`src/rtl/decoder_scan_ctrl.sv`:
```
// decoder_scan_ctrl: timed channel scan for a 3-to-8 decoder with blanking gaps.
// Define SCAN_MASK_EN to add chan_mask and skip disabled channels.
module decoder_scan_ctrl #(
    parameter int unsigned DWELL_CYCLES = 1000,
    parameter int unsigned BLANK_CYCLES = 4
) (
    input  logic       clk,
    input  logic       rst_n,
    input  logic       start,
    input  logic       stop,
`ifdef SCAN_MASK_EN
    input  logic [7:0] chan_mask,
`endif
    output logic       A0,
    output logic       A1,
    output logic       A2,
    output logic       E1_n,
    output logic       E2_n,
    output logic       E3,
    output logic       busy,
    output logic       frame_done
);

    typedef enum logic [1:0] {
        IDLE,
        BLANK,
        ACTIVE
    } state_e;

    localparam logic [15:0] DWELL_LAST = 16'(DWELL_CYCLES - 1);
    localparam logic [7:0]  BLANK_LAST = 8'(BLANK_CYCLES - 1);

    state_e      state_q;
    logic [2:0]  addr_q;
    logic [15:0] dwell_q;
    logic [7:0]  blank_q;
    logic        stop_q;
    logic        en_q;
    logic        done_q;

    logic [7:0]  mask;
    logic [2:0]  first_ch;
    logic [2:0]  next_ch;
    logic        any_en;
    logic        wrap;
    logic        stop_pend;

`ifdef SCAN_MASK_EN
    assign mask = chan_mask;
`else
    assign mask = 8'hFF;
`endif

    assign any_en    = |mask;
    assign stop_pend = stop_q | stop;
    assign wrap      = (next_ch <= addr_q);

    // Lowest set bit, and first set bit strictly after addr_q (wrapping).
    always_comb begin
        first_ch = '0;
        next_ch  = addr_q;
        for (int i = 7; i >= 0; i--) begin
            if (mask[i]) first_ch = 3'(i);
        end
        for (int k = 8; k >= 1; k--) begin
            if (mask[3'(addr_q + 3'(k))]) next_ch = 3'(addr_q + 3'(k));
        end
    end

    always_ff @(posedge clk or negedge rst_n) begin
        if (!rst_n) begin
            state_q <= IDLE;
            addr_q  <= '0;
            dwell_q <= '0;
            blank_q <= '0;
            stop_q  <= 1'b0;
            en_q    <= 1'b0;
            done_q  <= 1'b0;
        end else begin
            done_q <= 1'b0;
            unique case (state_q)
                IDLE: begin
                    if (start && !stop && any_en) begin
                        state_q <= BLANK;
                        addr_q  <= first_ch;
                        blank_q <= '0;
                    end
                end
                BLANK: begin
                    if (stop_pend) begin
                        state_q <= IDLE;
                        stop_q  <= 1'b0;
                    end else if (blank_q == BLANK_LAST) begin
                        state_q <= ACTIVE;
                        en_q    <= 1'b1;
                        dwell_q <= '0;
                    end else begin
                        blank_q <= blank_q + 8'd1;
                    end
                end
                ACTIVE: begin
                    if (dwell_q == DWELL_LAST) begin
                        en_q   <= 1'b0;
                        done_q <= wrap && any_en;
                        // Address only moves here, so it is stable while enabled.
                        if (stop_pend || !any_en) begin
                            state_q <= IDLE;
                            stop_q  <= 1'b0;
                        end else begin
                            state_q <= BLANK;
                            addr_q  <= next_ch;
                            blank_q <= '0;
                        end
                    end else begin
                        dwell_q <= dwell_q + 16'd1;
                        if (stop) stop_q <= 1'b1;
                    end
                end
                default: begin
                    state_q <= IDLE;
                    en_q    <= 1'b0;
                end
            endcase
        end
    end

    assign {A2, A1, A0} = addr_q;
    assign E1_n         = ~en_q;
    assign E2_n         = ~en_q;
    assign E3           = en_q;
    assign busy         = (state_q != IDLE);
    assign frame_done   = done_q;

endmodule
```
`config.mk`:
```
export PLATFORM = asap7
export DESIGN_NAME = decoder_scan_ctrl
export DESIGN_NICKNAME = d
export VERILOG_FILES = /design/src/rtl/decoder_scan_ctrl.sv
export SDC_FILE = /design/constraint.sdc
export NUM_CORES = 1
export LEC_CHECK = 0
export BUFFER_PORTS_ARGS = -buffer_cell BUFx2_ASAP7_75t_R
export CAP_MARGIN = 5
export CORE_AREA = 1 1 11 6.3
export CORNER = TC
export CTS_CLUSTER_DIAMETER = 20
export DETAILED_ROUTE_END_ITERATION = 7
export DIE_AREA = 0 0 12 7.3
export PLACE_DENSITY = 0.79
export SETUP_SLACK_MARGIN = 30.0
export SLEW_MARGIN = 0
export SYNTH_ARGS = -nofsm -noshare
export SYNTH_HDL_FRONTEND = slang
export SYNTH_SLANG_ARGS = --single-unit
```
`constraint.sdc`:
```
# times in ps, capacitances in fF
create_clock -name clk -period 370 [get_ports clk]
set_clock_uncertainty 15 [all_clocks]
set_input_delay 37 -clock clk [delete_from_list [all_inputs] [get_ports clk]]
set_output_delay 37 -clock clk [all_outputs]
set_load 1 [all_outputs]
```
`asap7_excerpts/config.mk`:
```
# Some lines of asap7/config.mk
# A value set with ?= is a default, which the design's own settings replace.
export DONT_USE_CELLS          = *x1p*_ASAP7* *xp*_ASAP7*
export DONT_USE_CELLS          += SDF* ICG*
export PLACE_DENSITY ?= 0.60
export MIN_ROUTING_LAYER       ?= M2
export MIN_CLK_ROUTING_LAYER   ?= M4
export MAX_ROUTING_LAYER       ?= M7
```
`asap7_excerpts/tech.lef`:
```
# Some lines of asap7/lef/asap7_tech_1x_201209.lef
LAYER M1
  TYPE ROUTING ;
  DIRECTION VERTICAL ;
  PITCH 0.036 ;
  WIDTH 0.018 ;
END M1
LAYER M2
  TYPE ROUTING ;
  DIRECTION HORIZONTAL ;
  WIDTH 0.018 ;
  PITCH 0.045 0.036 ;
END M2
LAYER M3
  TYPE ROUTING ;
  DIRECTION VERTICAL ;
  PITCH 0.036 ;
  WIDTH 0.018 ;
END M3
LAYER M4
  TYPE ROUTING ;
  DIRECTION HORIZONTAL ;
  PITCH 0.048 ;
  WIDTH 0.024 ;
END M4
LAYER M5
  TYPE ROUTING ;
  DIRECTION VERTICAL ;
  PITCH 0.048 ;
  WIDTH 0.024 ;
END M5
LAYER M6
  TYPE ROUTING ;
  DIRECTION HORIZONTAL ;
  PITCH 0.064 ;
  WIDTH 0.032 ;
END M6
LAYER M7
  TYPE ROUTING ;
  DIRECTION VERTICAL ;
  PITCH 0.064 ;
  WIDTH 0.032 ;
  TYPE ROUTING ;
  DIRECTION VERTICAL ;
END M7
# Some lines of asap7/lef/asap7sc7p5t_28_R_1x_220121a.lef
SITE asap7sc7p5t
  CLASS CORE ;
  SIZE 0.054 BY 0.270 ;
END asap7sc7p5t
```
`asap7_excerpts/setRC.tcl`:
```
# Some lines of asap7/setRC.tcl
# Resistance in kohm and capacitance in fF, per um of wire. Final timing uses extracted values instead.
set_layer_rc -layer M2 -resistance 4.62311E-02 -capacitance 1.84542E-01
set_layer_rc -layer M3 -resistance 3.63251E-02 -capacitance 1.53955E-01
set_layer_rc -layer M4 -resistance 2.03083E-02 -capacitance 1.89434E-01
set_layer_rc -layer M5 -resistance 1.93005E-02 -capacitance 1.71593E-01
set_layer_rc -layer M6 -resistance 1.18619E-02 -capacitance 1.76146E-01
set_layer_rc -layer M7 -resistance 1.25311E-02 -capacitance 1.47030E-01
set_wire_rc -signal -resistance 3.23151E-02 -capacitance 1.73323E-01
set_wire_rc -clock -resistance 5.13971E-02 -capacitance 1.44549E-01
```
`asap7_excerpts/cells.lib`:
```
/* Excerpt of the cell library that the flow read, with its values unchanged. Cells: for some kinds
   of gate, the type with the most instances after synthesis (run 1). It also covers part of the
   worst setup path after layout (run 1). Some of that path's arcs have their delay table, in full.
   Where several tables fit an arc's edges, the slowest sets its delay; tables that set no delay on
   this path are left out. Units and nominal conditions, the same in each file, are given once.
   Everything else is left out. */
/* asap7/lib/NLDM/asap7sc7p5t_AO_RVT_TT_nldm_211120.lib.gz */
library (asap7sc7p5t_AO_RVT_TT_nldm_211120) {
  delay_model : table_lookup;
  capacitive_load_unit (1,ff);
  leakage_power_unit : "1pW";
  time_unit : "1ps";
  voltage_unit : "1V";
  input_threshold_pct_fall : 50;
  input_threshold_pct_rise : 50;
  nom_temperature : 25;
  nom_voltage : 0.7;
  output_threshold_pct_fall : 50;
  output_threshold_pct_rise : 50;
  slew_lower_threshold_pct_fall : 10;
  slew_lower_threshold_pct_rise : 10;
  slew_upper_threshold_pct_fall : 90;
  slew_upper_threshold_pct_rise : 90;
  operating_conditions (PVT_0P7V_25C) {
    process : 1;
    temperature : 25;
    voltage : 0.7;
  }
  lu_table_template (delay_template_7x7_x1) {
    variable_1 : input_net_transition;
    variable_2 : total_output_net_capacitance;
  }
  cell (AO21x1_ASAP7_75t_R) {
    area : 0.08748;
    pin (Y) {
      direction : output;
      function : "(A1 * A2) + (B)";
      timing () {
        related_pin : "B";
        timing_sense : positive_unate;
        timing_type : combinational;
        when : "(!A1 * A2)";
        cell_fall (delay_template_7x7_x1) {
          index_1 ("5, 10, 20, 40, 80, 160, 320");
          index_2 ("0.72, 1.44, 2.88, 5.76, 11.52, 23.04, 46.08");
          values ( \
            "20.81, 23.8612, 29.1279, 38.7999, 57.5879, 94.9455, 169.559", \
            "22.0584, 25.1099, 30.3734, 40.0511, 58.8442, 96.2096, 170.819", \
            "24.6174, 27.6486, 32.9208, 42.6057, 61.4042, 98.7667, 173.379", \
            "28.9417, 32.0751, 37.433, 47.1668, 65.987, 103.329, 177.942", \
            "35.149, 38.4277, 43.9538, 53.8348, 72.8262, 110.203, 184.794", \
            "44.1108, 47.6239, 53.3742, 63.4855, 82.4563, 120.003, 194.66", \
            "57.3373, 61.3034, 67.5283, 77.9373, 96.9572, 134.506, 209.271" \
          );
        }
      }
    }
    pin (A1) {
      direction : input;
      capacitance : 0.556025;
      rise_capacitance : 0.556025;
      fall_capacitance : 0.547479;
    }
    pin (A2) {
      direction : input;
      capacitance : 0.57002;
      rise_capacitance : 0.57002;
      fall_capacitance : 0.56961;
    }
    pin (B) {
      direction : input;
      capacitance : 0.570737;
      rise_capacitance : 0.56451;
      fall_capacitance : 0.570737;
    }
  }
}
/* asap7/lib/NLDM/asap7sc7p5t_INVBUF_RVT_TT_nldm_220122.lib.gz */
library (asap7sc7p5t_INVBUF_RVT_TT_nldm_211120) {
  cell (INVx1_ASAP7_75t_R) {
    area : 0.04374;
    leakage_power () {
      value : 51.1588;
    }
    pin (Y) {
      direction : output;
      function : "!A";
    }
    pin (A) {
      direction : input;
      capacitance : 0.619928;
      rise_capacitance : 0.619928;
      fall_capacitance : 0.619647;
    }
  }
}
/* asap7/lib/NLDM/asap7sc7p5t_SEQ_RVT_TT_nldm_220123.lib */
library (asap7sc7p5t_SEQ_RVT_TT_nldm_220123) {
  lu_table_template (delay_template_7x7) {
    variable_1 : input_net_transition;
    variable_2 : total_output_net_capacitance;
  }
  cell (DFFASRHQNx1_ASAP7_75t_R) {
    area : 0.37908;
    leakage_power () {
      value : 288.555;
    }
    pin (QN) {
      direction : output;
      function : "IQN";
      timing () {
        related_pin : "CLK";
        timing_sense : non_unate;
        timing_type : rising_edge;
        cell_fall (delay_template_7x7) {
          index_1 ("5, 10, 20, 40, 80, 160, 320");
          index_2 ("0.72, 1.44, 2.88, 5.76, 11.52, 23.04, 46.08");
          values ( \
            "52.3163, 58.133, 67.2161, 80.6453, 102.26, 141.037, 216.121", \
            "54.0278, 59.8579, 68.9454, 82.3745, 103.994, 142.767, 217.848", \
            "57.3852, 63.2169, 72.3062, 85.7377, 107.359, 146.133, 221.215", \
            "63.0432, 68.8819, 77.9739, 91.4094, 113.046, 151.79, 226.828", \
            "71.2421, 77.1001, 86.1947, 99.6339, 121.274, 160.028, 235.072", \
            "82.509, 88.3227, 97.4044, 110.844, 132.466, 171.227, 246.26", \
            "97.6352, 103.419, 112.47, 125.896, 147.549, 186.348, 261.403" \
          );
        }
      }
    }
    pin (CLK) {
      direction : input;
      capacitance : 0.462899;
      rise_capacitance : 0.462899;
      fall_capacitance : 0.461096;
    }
    pin (D) {
      direction : input;
      capacitance : 0.561679;
      rise_capacitance : 0.561679;
      fall_capacitance : 0.558755;
    }
    pin (RESETN) {
      direction : input;
      capacitance : 0.73979;
      rise_capacitance : 0.73979;
      fall_capacitance : 0.737324;
    }
    pin (SETN) {
      direction : input;
      capacitance : 1.07945;
      rise_capacitance : 1.07724;
      fall_capacitance : 1.07945;
    }
    ff (IQN,IQNN) {
      clear : "!SETN";
      clocked_on : "CLK";
      next_state : "!D";
      preset : "!RESETN";
    }
  }
}
/* asap7/lib/NLDM/asap7sc7p5t_SIMPLE_RVT_TT_nldm_211120.lib.gz */
library (asap7sc7p5t_SIMPLE_RVT_TT_nldm_211120) {
  cell (AND3x1_ASAP7_75t_R) {
    area : 0.08748;
    leakage_power () {
      value : 100.76;
    }
    pin (Y) {
      direction : output;
      function : "(A * B * C)";
    }
    pin (A) {
      direction : input;
      capacitance : 0.589755;
      rise_capacitance : 0.589102;
      fall_capacitance : 0.589755;
    }
    pin (B) {
      direction : input;
      capacitance : 0.553015;
      rise_capacitance : 0.553015;
      fall_capacitance : 0.541101;
    }
    pin (C) {
      direction : input;
      capacitance : 0.55229;
      rise_capacitance : 0.55229;
      fall_capacitance : 0.539277;
    }
  }
}
```
* Word-level counts from Yosys, hierarchy flattened *
Memories as Yosys holds them, arrays and structs flattened.
Cells that the tools add are included.

storage, ports and cells
  register bits = 32
  ROM bits = 56
  output and inout bits = 8
  memories kept = 7

memory list
  name              words  width  read ports  clocked after memory_dff  wr ports  line  source
  (name not given)  8      1      1           0                         0         66    if (mask[3'(addr_q + 3'(k))]) next_ch = 3'(addr_q + 3'(k));
  (name not given)  8      1      1           0                         0         66
  (name not given)  8      1      1           0                         0         66
  (name not given)  8      1      1           0                         0         66
  (name not given)  8      1      1           0                         0         66
  (name not given)  8      1      1           0                         0         66
  +1 memories       -      -      -           -                         -         -

operators by class
  add/subtract/negate cells = 9
  order comparisons = 8
  equality and inequality tests = 13
  multiplexer cells = 44
  bitwise operators = 3
  reductions and logical operators = 13

operators with widths
  kind                   number
  $mux 16                3
  $mux 8                 5
  $pmux 16 s2            1
  $mux 3                 10
  $lt 3x4->1 const B     7
  $pmux 8 s3             1
  $add 16x1->16 const B  1
  $eq 16x10->1 const B   1
  $mux 1                 16
  $ne 2x2->1 const B     7
  $add 3x3->3 const B    4
  $reduce_and 4->1       3
  $add 8x1->8 const B    1
  $eq 8x2->1 const B     1
  $mux 2                 4
  $add 3x2->3 const B    2
  $ne 3x3->1 const B     2
  $pmux 2 s3             1
  $pmux 3 s2             1
  $reduce_and 6->1       1
  $reduce_bool 2->1      3
  $add 3x1->3 const B    1
  $le 3x3->1             1
  $pmux 1 s3             1
  11 further kinds       12

* Depth between registers and ports, before layout *
Gate-level depths: netlist (run 1).

  depth after elaboration = 13
  gate-level depth with buffers = 7

* Worst setup path after synthesis (run 1) *
No wires, ideal clock.

  kind = reg-to-reg
  start = reg dwell_q[2]
  end = reg dwell_q[12]
  setup time = 27.5 ps
  arrival time = 253.6 ps
  required time = 327.5 ps
  setup slack = 73.9 ps
  cell stages (with the launch flop) = 6
  buffers on the path = 0
  cells stage by stage = DFFASRHQNx1 -> OR5x1 -> OR3x1 -> OR2x2 -> AO21x1 -> AOI22x1

on the way
  longest elaborated chain between the ends = 3
  elaborated cells on any way between the ends = 6
  those cells by class = 1 x add/sub; 2 x eq/ne; 2 x mux; 1 x reduce/logical

RTL lines
  element                                          line      source
  start: declaration                               35        logic [15:0] dwell_q;
  start signal: assignment                         115       dwell_q <= dwell_q + 16'd1;
  $add 16x1->16 or $eq 16x10->1 (tied branches)    115, 102
  $mux 16 or $ne 2x2->1 (tied branches)            -
  $pmux 16 s2 or $reduce_and 4->1 (tied branches)  -

Parallel ways exist; a longest one is shown, timed or not. The select of a mux whose other input is x is not followed.
A chain may end at the register's enable or synchronous reset.

* Final worst setup path (run 1) *
  start = reg dwell_q[4]
  end = reg dwell_q[12]

The elaborated chain is that of the path after synthesis.

* Cells and area after synthesis (run 1), for the excerpt's cell types *
instances and area
  library cell                   number  area (um^2)
  DFFASRHQNx1                    32      12.131
  INVx1                          22      0.962
  AND3x1                         20      1.750
  AO21x1                         17      1.487
  types not in the excerpt (25)  126     12.830
  all cells                      217     29.160

* Cell delays on the worst setup path of the routed design (run 1) *
Extracted parasitics: loads include the wires, and delays are computed at the effective capacitance, not at the whole load.

start of the path
  kind = reg-to-reg
  clock arrival at the launching flip-flop = 51.3 ps

arcs
  library cell  pins       edges         input wire delay (ps)  slew at the input (ps)  fanout  load capacitance (fF)  cell delay (ps)  output arrival (ps)
  DFFASRHQNx1   CLK to QN  rise to fall  0.0                    30.5                    5       4.80                   83.8             135.1
  OR5x1         E to Y     fall to fall  0.8                    53.7                    6       4.51                   71.7             207.6
  OR3x1         B to Y     fall to fall  0.2                    45.2                    6       5.55                   55.1             263.0
  OR2x2         B to Y     fall to fall  0.7                    46.1                    1       0.80                   33.0             296.6
  AO21x1        B to Y     fall to fall  0.1                    10.0                    1       1.18                   23.9             320.7
  AOI22x1       B1 to Y    fall to rise  0.1                    14.3                    1       0.66                   14.8             335.7

at the end point
  arrival time = 335.7 ps
  required time = 387.8 ps
  setup slack = 52.1 ps

==> run_results.csv, run 1 <==
group,metric,value,unit
outcome,status,"finished, final reports clean",
floorplanning,die_h,7.30,um
global_route,grt_pass1_wl,912,um
yosys,synth.distinct_cells,29,
clock_tree,insertion_delay,51,ps
yosys,synth_ff_type,"DFFASRHQNx1",
drt,route.m3.wl,229,um
setup_path,rrSetupSlack,52,ps
yosys,synth_area_leaders,"DFFASRHQNx1 42%, AND3x1 6.0%, OAI21x1 5.6%",
placement,place_congestion,0.557,
timing,period_share,0.859,
floorplanning,fp-row-count,19,
yosys,seq_area_frac_synth,0.416,
setup_path,cp_max_fo,6,
global_route,grtUsageTotal,0.0827,
setup_path,cp.arrival,336,ps
placement,place_area,31.9,sq um
floorplanning,pin_count,12,
clock_tree,postCtsSetupBuffers,0,
setup_path,crit_path_start,"dwell_q[4]$_DFFE_PN0P_",
final_layout,fin_area,33.0,sq um
setup_path,path_class,"reg -> reg",
final_layout,antennaDiodeCount,0,
clock_tree,clkTransAtPathRegs,31,ps
power_and_ir_drop,internal_power,122,uW
power_and_ir_drop,power_frac_clock,0.494,
setup_path,worstRegToRegCells,5,
final_layout,final_layout_size_suffix_gt1_frac,0.222,
yosys,ys_ff_latch,32,
drt,drc,0,
clock_tree,max-clock-path-buffers,2,
flow_run,drv_cap,0,
power_and_ir_drop,pwr-share-seq,0.472,
clock_tree,cts_buffers,5,
power_and_ir_drop,switching_share,0.243,
timing,setup_viol_count_final,0,
drt,routed_wl,564,um
power_and_ir_drop,total_power,161,uW
drt,drt_iter0_markers,46,
floorplanning,die_x,12,um
timing,fmax,3150,MHz
drt,drtPass1Iterations,4,
drt,routed-via-count,2216,
final_layout,fin_nets,264,
global_route,grt_max_degree,33,
setup_path,crit_required,388,ps
setup_path,r2r-end,"dwell_q[12]$_DFFE_PN0P_",
yosys,syn_avg_cell_area,0.134,sq um
setup_path,cp-end-kind,"register",
final_layout,area_delta_synth_final,13.1,%
timing,fin_crit,318,ps
setup_path,r2r_start,"dwell_q[4]$_DFFE_PN0P_",
timing,slew_violations,0,
floorplanning,die_area,87.6,sq um
placement,io_buffers,11,
clock_tree,htreeDepth,2,
power_and_ir_drop,p_comb_frac,0.034,
drt,dr_wl_m4,67,um
timing,worst_pin_slew,142,ps
clock_tree,ctsRootBufferMaster,"BUFx2",
final_layout,final_cell_mix,"32 x DFFASRHQNx1, 32 x TIEHIx1, 22 x INVx1, 20 x AND3x1",
clock_tree,cts_sinks,32,
placement,hpwl,426,um
yosys,synth.top_cell.area_share,0.416,
timing,rsz0062_at_grt,"false",
floorplanning,core,51.0,sq um
power_and_ir_drop,power.switching,39.2,uW
yosys,syn_inst,217,
timing,hold_viol_final,0,
yosys,async_flop_share,1.00,
timing,relSlewSlack,0.558,
hold_path,hold_class,"in -> async",
timing,setup_tns,0,ps
drt,detail_route.wl_per_cell,1.89,um
yosys,synth_top_cell_by_area,"DFFASRHQNx1",
clock_tree,cts_tree,"built",
global_route,grt_pass1_vias,1872,
setup_path,worst_setup_path_start_kind,"register",
power_and_ir_drop,p_per_area,4890,nW/um^2
power_and_ir_drop,irDropWorstVdd,2.20,mV
final_layout,n_fill_cell,279,
final_layout,utilization,0.647,
yosys,syn-cell-area,29.2,sq um
drt,ant_nets,0,
power_and_ir_drop,cellLeakagePower,29.3,nW
drt,m2_length,260,um
drt,vias_per_cell,7.41,
global_route,grt_overflow,0,
floorplanning,initial_core_util,0.572,
yosys,yosysWarningCount,1,
==> stage by stage <==
| stage | hold WS [ps] | setup WS (ps) | std cells |
|---|---|---|---|
| 3_5_place_dp | 45.9 | 56.1 | 290 |
| 4_1_cts | 6.17 | 53.7 | 299 |
| 2_1_floorplan | 0.837 | 73.9 | 248 |
| 5_1_grt | 2.33 | 46.0 | 299 |
| 6_report | 2.63 | 52.1 | 299 |
| 3_3_place_gp | 45.2 | 56.2 | 290 |
==> final cells by class <==
type                            count  area (sq um)  area share
Timing Repair Buffer               15          1.14      0.0345
Sequential cell                    32          12.1       0.368
Clock buffer                        8         0.948      0.0287
Tie cell                           32          1.40      0.0425
Multi-Input combinational cell    151          15.2       0.462
Tap cell                           38          1.11      0.0336
Inverter                           23          1.02      0.0310
==> metal layers <==
layer,global-route usage,part of all wire
M7,0,0
M4,0.0247,0.12
M2,0.223,0.46
M3,0.137,0.41
M6,0,0
M5,0.0204,0.012
==> synth_stat cells, types with 6 or more instances <==
library cell / instances
OR3x1: 6
NAND2x1: 10
OA21x2: 12
AND2x2: 9
OAI21x1: 14
AND4x1: 8
INVx1: 22
AND3x1: 20
BUFx2: 9
OR4x1: 11
NOR2x1: 11
AO21x1: 17
OR2x2: 6
DFFASRHQNx1: 32
==> kinds of logic (layout without fill, tap and decap cells) <==
group           count (synthesis)  after routing  synth area share
compound gates                 65             65             0.245
buf+inv                        33             46            0.0605
flops                          32             32             0.416
other cells                     1             32           0.00150
simple gates                   86             86             0.277
==> how the worst max path moves through the flow <==
stage | cells after the start | slack (ps) | end
floorplan | 5 | 74 | dwell_q[12]$_DFFE_PN0P_
global placement | 5 | 56 | dwell_q[12]$_DFFE_PN0P_
detailed placement | 5 | 56 | dwell_q[12]$_DFFE_PN0P_
CTS | 5 | 54 | dwell_q[14]$_DFFE_PN0P_
global route | 5 | 46 | dwell_q[14]$_DFFE_PN0P_
finish | 5 | 52 | dwell_q[12]$_DFFE_PN0P_
==> power groups by stage <==
stage	clock (mW)	combinational, mW	sequential, mW
after floorplan	0	0.00282	0.0787
after global placement	0	0.00531	0.0787
after detailed placement	0	0.00533	0.0787
after CTS	0.0806	0.00550	0.0760
after global routing	0.0840	0.00605	0.0760
final	0.0797	0.00555	0.0761
==> sequential cells by signal, indices dropped and copies added (netlist names) <==
register,count
dwell_q,16
blank_q,8
addr_q,3
state_q,2
E3,1
frame_done,1
stop_q,1
==> critical path, stage by stage (launching register included) <==
cell	delay, ps
DFFASRHQNx1	84
OR5x1	72
OR3x1	55
OR2x2	33
AO21x1	24
AOI22x1	15
==> timing repair <==
item / 4_1_cts / 5_1_grt
gates resized for setup: 0 / 0
hold buffers: 1 / 0
endpoints found under the hold margin: 32 / 0
(Power assumes the default switching activity.)
==> inputs of run 2 (changes only) <==
==> constraint.sdc (replaced) <==
# times in ps, capacitances in fF
create_clock -name clk -period 294 [get_ports clk]
set_clock_uncertainty 15 [all_clocks]
set_input_delay 58.8 -clock clk [delete_from_list [all_inputs] [get_ports clk]]
set_output_delay 58.8 -clock clk [all_outputs]
set_load 1 [all_outputs]
==> run 2 against run 1 <==
  * Routed wire length grew 24%
  * Flip-flop and latch count did not move
  * Worst hold slack improved by 7.1 ps
  * Sequential power grew 26%
==> run_results.csv, run 2 (synthesis gave the netlist of run 1 again) <==
group,metric,value,unit
outcome,status,"finished, final reports clean",
final_layout,largest_reg_flops,16,
setup_path,cp-end-kind,"register",
setup_path,crit_path_start,"blank_q[2]$_DFFE_PN0P_",
floorplanning,die_h,7.30,um
setup_path,slowest_stage,"DFFASRHQNx1",
timing,setup_tns,0,ps
final_layout,area_delta_synth_final,31.3,%
clock_tree,holdBufCountCts,0,
placement,hpwl,450,um
setup_path,worstRegToRegCells,6,
power_and_ir_drop,p_per_area,5370,nW/um^2
clock_tree,ctsRootBufferMaster,"BUFx2",
final_layout,final_layout_size_suffix_gt1_frac,0.394,
floorplanning,fp-row-count,19,
timing,hold_viol_final,0,
clock_tree,insertion_delay,53,ps
final_layout,reg.largest.list,"dwell_q: 16 flops, blank_q: 8 flops, addr_q: 3 flops",
global_route,grt_pass1_wl,1080,um
global_route,grt_overflow,0,
setup_path,r2r_start,"blank_q[2]$_DFFE_PN0P_",
setup_path,rrSetupSlack,4,ps
clock_tree,htreeDepth,2,
final_layout,final_cell_mix,"51 x BUFx3, 32 x DFFASRHQNx1, 32 x TIEHIx1, 19 x INVx1, 19 x AND3x1",
floorplanning,die_area,87.6,sq um
timing,slew_violations,0,
placement,io_buffers,11,
final_layout,fin_nets,315,
setup_path,max_stage_delay,68,ps
drt,ant_nets,0,
final_layout,antennaDiodeCount,0,
drt,drt_iter0_markers,75,
setup_path,crit_chain,"AND4x1 -> NAND3x1 -> OR4x1 -> BUFx3 -> AO21x1 -> AOI22x1",
setup_path,worst_setup_path_start_kind,"register",
setup_path,cp.arrival,308,ps
drt,drc,0,
drt,drtPass1Iterations,4,
floorplanning,initial_core_util,0.572,
final_layout,regMostFlops,"dwell_q",
clock_tree,clkTransAtPathRegs,33,ps
timing,fin_crit,290,ps
global_route,grt_pass1_vias,2160,
power_and_ir_drop,irDropWorstVdd,2.37,mV
flow_run,drv_cap,0,
setup_path,crit_required,313,ps
floorplanning,core,51.0,sq um
final_layout,final_common_cell,"BUFx3",
clock_tree,cts_tree,"built",
timing,worst_pin_slew,142,ps
setup_path,r2r-end,"dwell_q[10]$_DFFE_PN0P_",
power_and_ir_drop,cellLeakagePower,41.7,nW
floorplanning,pin_count,12,
global_route,grt_max_degree,33,
hold_path,hold_class,"in -> async",
drt,routed_wl,699,um
floorplanning,die_x,12,um
clock_tree,cts_sinks,32,
timing,setup_viol_count_final,0,
timing,fmax,3450,MHz
clock_tree,max-clock-path-buffers,2,
setup_path,cp-endpoint,"dwell_q[10]$_DFFE_PN0P_",
power_and_ir_drop,total_power,205,uW
timing,period_share,0.985,
timing,relSlewSlack,0.556,
drt,routed-via-count,2565,
drt,vias_per_cell,7.33,
setup_path,path_class,"reg -> reg",
setup_path,cp_max_fo,6,
global_route,grtUsageTotal,0.0982,
drt,detail_route.wl_per_cell,2.00,um
placement,place_congestion,0.553,
timing,rsz0062_at_grt,"true",
clock_tree,cts_buffers,5,
-- run 2: changes by cell type in the layout (fill, tap and decap cells not counted), sizes merged --
| cell | previous run | this run |
|---|---|---|
| BUF | 23 | 73 |
| AO221 | 2 | 3 |
-- run 2: where the power goes --
group          total [mW]          switching, mW  internal [mW]
sequential         0.0957  0.0000000000000000358         0.0957
combinational     0.00737                0.00633        0.00101
clock               0.102                 0.0455         0.0569
total               0.205                 0.0519          0.154
-- run 2: timing repair --
action	4_1_cts	5_1_grt
pin swaps	12	11
cloned	1	0
gates resized for setup	13	7
setup endpoints to repair	29	29
setup buffers	21	4
-- run 2: cell type report --
class | instances | area (sq um)
clock buffer | 8 | 0.948
fill | 235 | 12.7
inverter | 23 | 1.08
multi-input combinational | 152 | 15.8
sequential | 32 | 12.1
tap | 38 | 1.11
tie | 32 | 1.40
timing repair buffer | 65 | 5.77
-- run 2: worst min-delay path by stage --
stage          depth (start not counted)  slack [ps]               startpoint                 endpoint
3_3_place_gp                           1          51  dwell_q[12]$_DFFE_PN0P_  dwell_q[12]$_DFFE_PN0P_
3_5_place_dp                           1          53  dwell_q[12]$_DFFE_PN0P_  dwell_q[12]$_DFFE_PN0P_
5_1_grt                                1          11                    rst_n     frame_done$_DFF_PN0_
4_1_cts                                1          11                    rst_n    addr_q[1]$_DFFE_PN0P_
2_1_floorplan                          0          23                    rst_n           E3$_DFFE_PN0P_
6_report                               1          10                    rst_n    addr_q[1]$_DFFE_PN0P_
-- run 2: stage by stage --
stage	hold slack [ps]	worst slack [ps]	utilization	std cells	cell area, sq um
after floorplan	22.6	2.19	-	248	30.6
after global placement	51.1	12.2	0.673	316	34.3
after detailed placement	52.6	7.64	0.673	316	34.3
after CTS	11.2	8.01	0.737	346	37.6
after global routing	10.6	1.76	0.751	350	38.3
final	9.77	4.47	0.751	350	38.3
-- run 2: critical path: cells and delay by family (launching register included) --
kind / cells / cell delay (ps)
AO/OA/AOI/OAI: 2 / 40
buffers and inverters: 1 / 33
flip-flops: 1 / 68
AND/OR/NAND/NOR: 3 / 112
-- run 2: metal layers --
layer / GRT usage / wire (um) / up-vias
M1: - / - / 932
M2: 0.257 / 266 / 1359
M3: 0.176 / 311 / 263
M4: 0.0296 / 114 / 11
M5: 0.0158 / 6 / 0
M6: 0 / 0 / 0
M7: 0 / 0 / -
==> inputs of run 3 (changes only) <==
--- a/config.mk
+++ b/config.mk
@@ -7,12 +7,14 @@
 export LEC_CHECK = 0
 export BUFFER_PORTS_ARGS = -buffer_cell BUFx2_ASAP7_75t_R
 export CAP_MARGIN = 5
-export CORE_AREA = 1 1 11 6.3
+export CELL_PAD_IN_SITES_DETAIL_PLACEMENT = 0
+export CELL_PAD_IN_SITES_GLOBAL_PLACEMENT = 2
+export CORE_AREA = 1 1 13.1 7.3
 export CORNER = TC
 export CTS_CLUSTER_DIAMETER = 20
 export DETAILED_ROUTE_END_ITERATION = 7
-export DIE_AREA = 0 0 12 7.3
-export PLACE_DENSITY = 0.79
+export DIE_AREA = 0 0 14.1 8.3
+export PLACE_DENSITY_LB_ADDON = 0.1
 export SETUP_SLACK_MARGIN = 30.0
 export SLEW_MARGIN = 0
 export SYNTH_ARGS = -nofsm -noshare
==> run 3 against run 2 <==
  * Worst hold slack worse by 1.4 ps
  * Design area increased by 0.84%
  * Core utilization decreased by 23 points
  * Routed wire length is 0.29% higher
  * First-iteration DRC count is 32% lower
  * Total power decreased by 5.2%
  * Worst setup slack better by 4.7 ps
  * Via count down 2.7%
  * Critical path depth down 1
  * Maximum frequency increased by 1.7%
  * Critical endpoint is now dwell_q[14]$_DFFE_PN0P_
==> run_results.csv, run 3 (synthesis gave the netlist of run 1 again) <==
group,metric,value,unit
global_route,grtUsageTotal,0.0770,
drt,ant_nets,0,
setup_path,path_class,"reg -> reg",
global_route,grt_max_degree,33,
clock_tree,insertion_delay,55,ps
setup_path,crit_chain,"OR5x1 -> OR4x1 -> OA211x2 -> AO21x1 -> AO21x2",
power_and_ir_drop,p_per_area,5040,nW/um^2
hold_path,hold_class,"in -> async",
global_route,grt_pass1_vias,2149,
clock_tree,cts_sinks,32,
final_layout,fin_nets,316,
global_route,grt_pass1_wl,1100,um
final_layout,reg.largest.list,"dwell_q: 16 flops, blank_q: 8 flops, addr_q: 3 flops",
setup_path,slowest_stage,"DFFASRHQNx1",
floorplanning,die_x,14.1,um
timing,fmax,3510,MHz
timing,period_share,0.969,
setup_path,max_stage_delay,73,ps
timing,slew_violations,0,
power_and_ir_drop,cellLeakagePower,42.3,nW
timing,rsz0062_at_grt,"true",
power_and_ir_drop,pwr-share-seq,0.494,
power_and_ir_drop,power.switching,49.2,uW
floorplanning,die_area,117,sq um
floorplanning,initial_core_util,0.390,
timing,worst_pin_slew,150,ps
drt,drt_iter0_markers,51,
final_layout,final_common_cell,"BUFx3",
setup_path,cp.arrival,322,ps
final_layout,regMostFlops,"dwell_q",
setup_path,crit_required,331,ps
power_and_ir_drop,switching_share,0.253,
drt,detail_route.wl_per_cell,1.95,um
power_and_ir_drop,p_comb_frac,0.036,
timing,hold_viol_final,0,
floorplanning,pin_count,12,
timing,setup_viol_count_final,0,
setup_path,crit_path_start,"dwell_q[2]$_DFFE_PN0P_",
drt,drc,0,
final_layout,utilization,0.516,
final_layout,largest_reg_flops,16,
power_and_ir_drop,power_frac_clock,0.470,
floorplanning,die_h,8.30,um
drt,routed_wl,701,um
flow_run,drv_cap,0,
power_and_ir_drop,internal_power,146,uW
timing,relSlewSlack,0.532,
final_layout,final_layout_size_suffix_gt1_frac,0.390,
timing,fin_crit,285,ps
setup_path,worst_setup_path_start_kind,"register",
final_layout,area_delta_synth_final,32.4,%
clock_tree,max-clock-path-buffers,2,
clock_tree,holdBufCountCts,0,
floorplanning,core,74.8,sq um
power_and_ir_drop,irDropWorstVdd,2.43,mV
setup_path,cp_max_fo,4,
clock_tree,htreeDepth,2,
clock_tree,ctsRootBufferMaster,"BUFx4",
outcome,status,"finished, final reports clean",
timing,setup_tns,0,ps
drt,drtPass1Iterations,4,
global_route,grt_overflow,0,
floorplanning,fp-row-count,23,
drt,routed-via-count,2496,
placement,place_congestion,0.513,
final_layout,final_cell_mix,"49 x BUFx3, 32 x DFFASRHQNx1, 32 x TIEHIx1, 20 x INVx1, 20 x AND3x1",
final_layout,antennaDiodeCount,0,
setup_path,cp-end-kind,"register",
drt,vias_per_cell,6.95,
clock_tree,cts_tree,"built",
clock_tree,clkTransAtPathRegs,20,ps
placement,io_buffers,11,
setup_path,r2r_start,"dwell_q[2]$_DFFE_PN0P_",
placement,hpwl,488,um
final_layout,n_fill_cell,410,
clock_tree,cts_buffers,5,
[run 3: cell types whose count changed in the layout (fill, tap and decap cells not counted), sizes merged]
cell | before | now
BUF | 73 | 74
[run 3: final cells by class]
cell class                      count  area, sq um  area share
Tie cell                           32         1.40      0.0363
Tap cell                           46         1.34      0.0347
Clock buffer                        8        0.831      0.0215
Inverter                           23         1.09      0.0283
Timing Repair Buffer               66         6.01       0.156
Multi-Input combinational cell    152         15.8       0.409
Sequential cell                    32         12.1       0.314
[run 3: layer usage]
metal | global-route usage | wire length [um] | up-vias
M1 | - | - | 934
M2 | 0.225 | 360 | 1408
M3 | 0.115 | 270 | 141
M4 | 0.0237 | 59 | 13
M5 | 0.0153 | 9 | 0
M6 | 0 | 0 | 0
M7 | 0 | 0 | -
[run 3: path summary, 6_finish.rpt]
kind / endpoint / slack, ps / cells past startpoint
max: dwell_q[14]$_DFFE_PN0P_ / 9 / 5
min: addr_q[0]$_DFFE_PN0P_ / 8 / 1
max reg2reg: dwell_q[14]$_DFFE_PN0P_ / 9 / 5
min reg2reg: addr_q[1]$_DFFE_PN0P_ / 54 / 1
max in group asynchronous: dwell_q[2]$_DFFE_PN0P_ / 219 / 1
min in group clk: stop_q$_DFFE_PN0P_ / 41 / 4
[run 3: through the flow]
stage,std cells,power (mW),setup WS [ps],hold slack [ps],area (sq um)
after global placement,325,0.106,8.78,54.6,34.7
final,359,0.195,9.20,8.36,38.6
after global routing,359,0.202,4.25,11.2,38.6
after detailed placement,325,0.106,4.52,54.0,34.7
after floorplan,248,0.103,2.19,22.6,30.6
after CTS,357,0.198,8.93,10.9,38.3
[run 3: worst max-delay path, delay by kind of cell (launching register included)]
kind / cells / cell delay (ps)
simple gates: 2 / 111
compound gates: 3 / 82
flops: 1 / 73
[run 3: power by group through the flow]
stage / logic (mW) / registers, mW / clock network [mW]
5_1_grt: 0.00771 / 0.0960 / 0.0982
2_1_floorplan: 0.00354 / 0.0991 / 0
6_report: 0.00702 / 0.0962 / 0.0916
3_5_place_dp: 0.00686 / 0.0991 / 0
3_3_place_gp: 0.00688 / 0.0991 / 0
4_1_cts: 0.00696 / 0.0961 / 0.0951
[run 3: what timing repair did]
action	CTS	global route
resized for setup	17	6
setup buffers	23	2
pin swaps	16	15
cloned	1	0
setup endpoints to repair	29	30
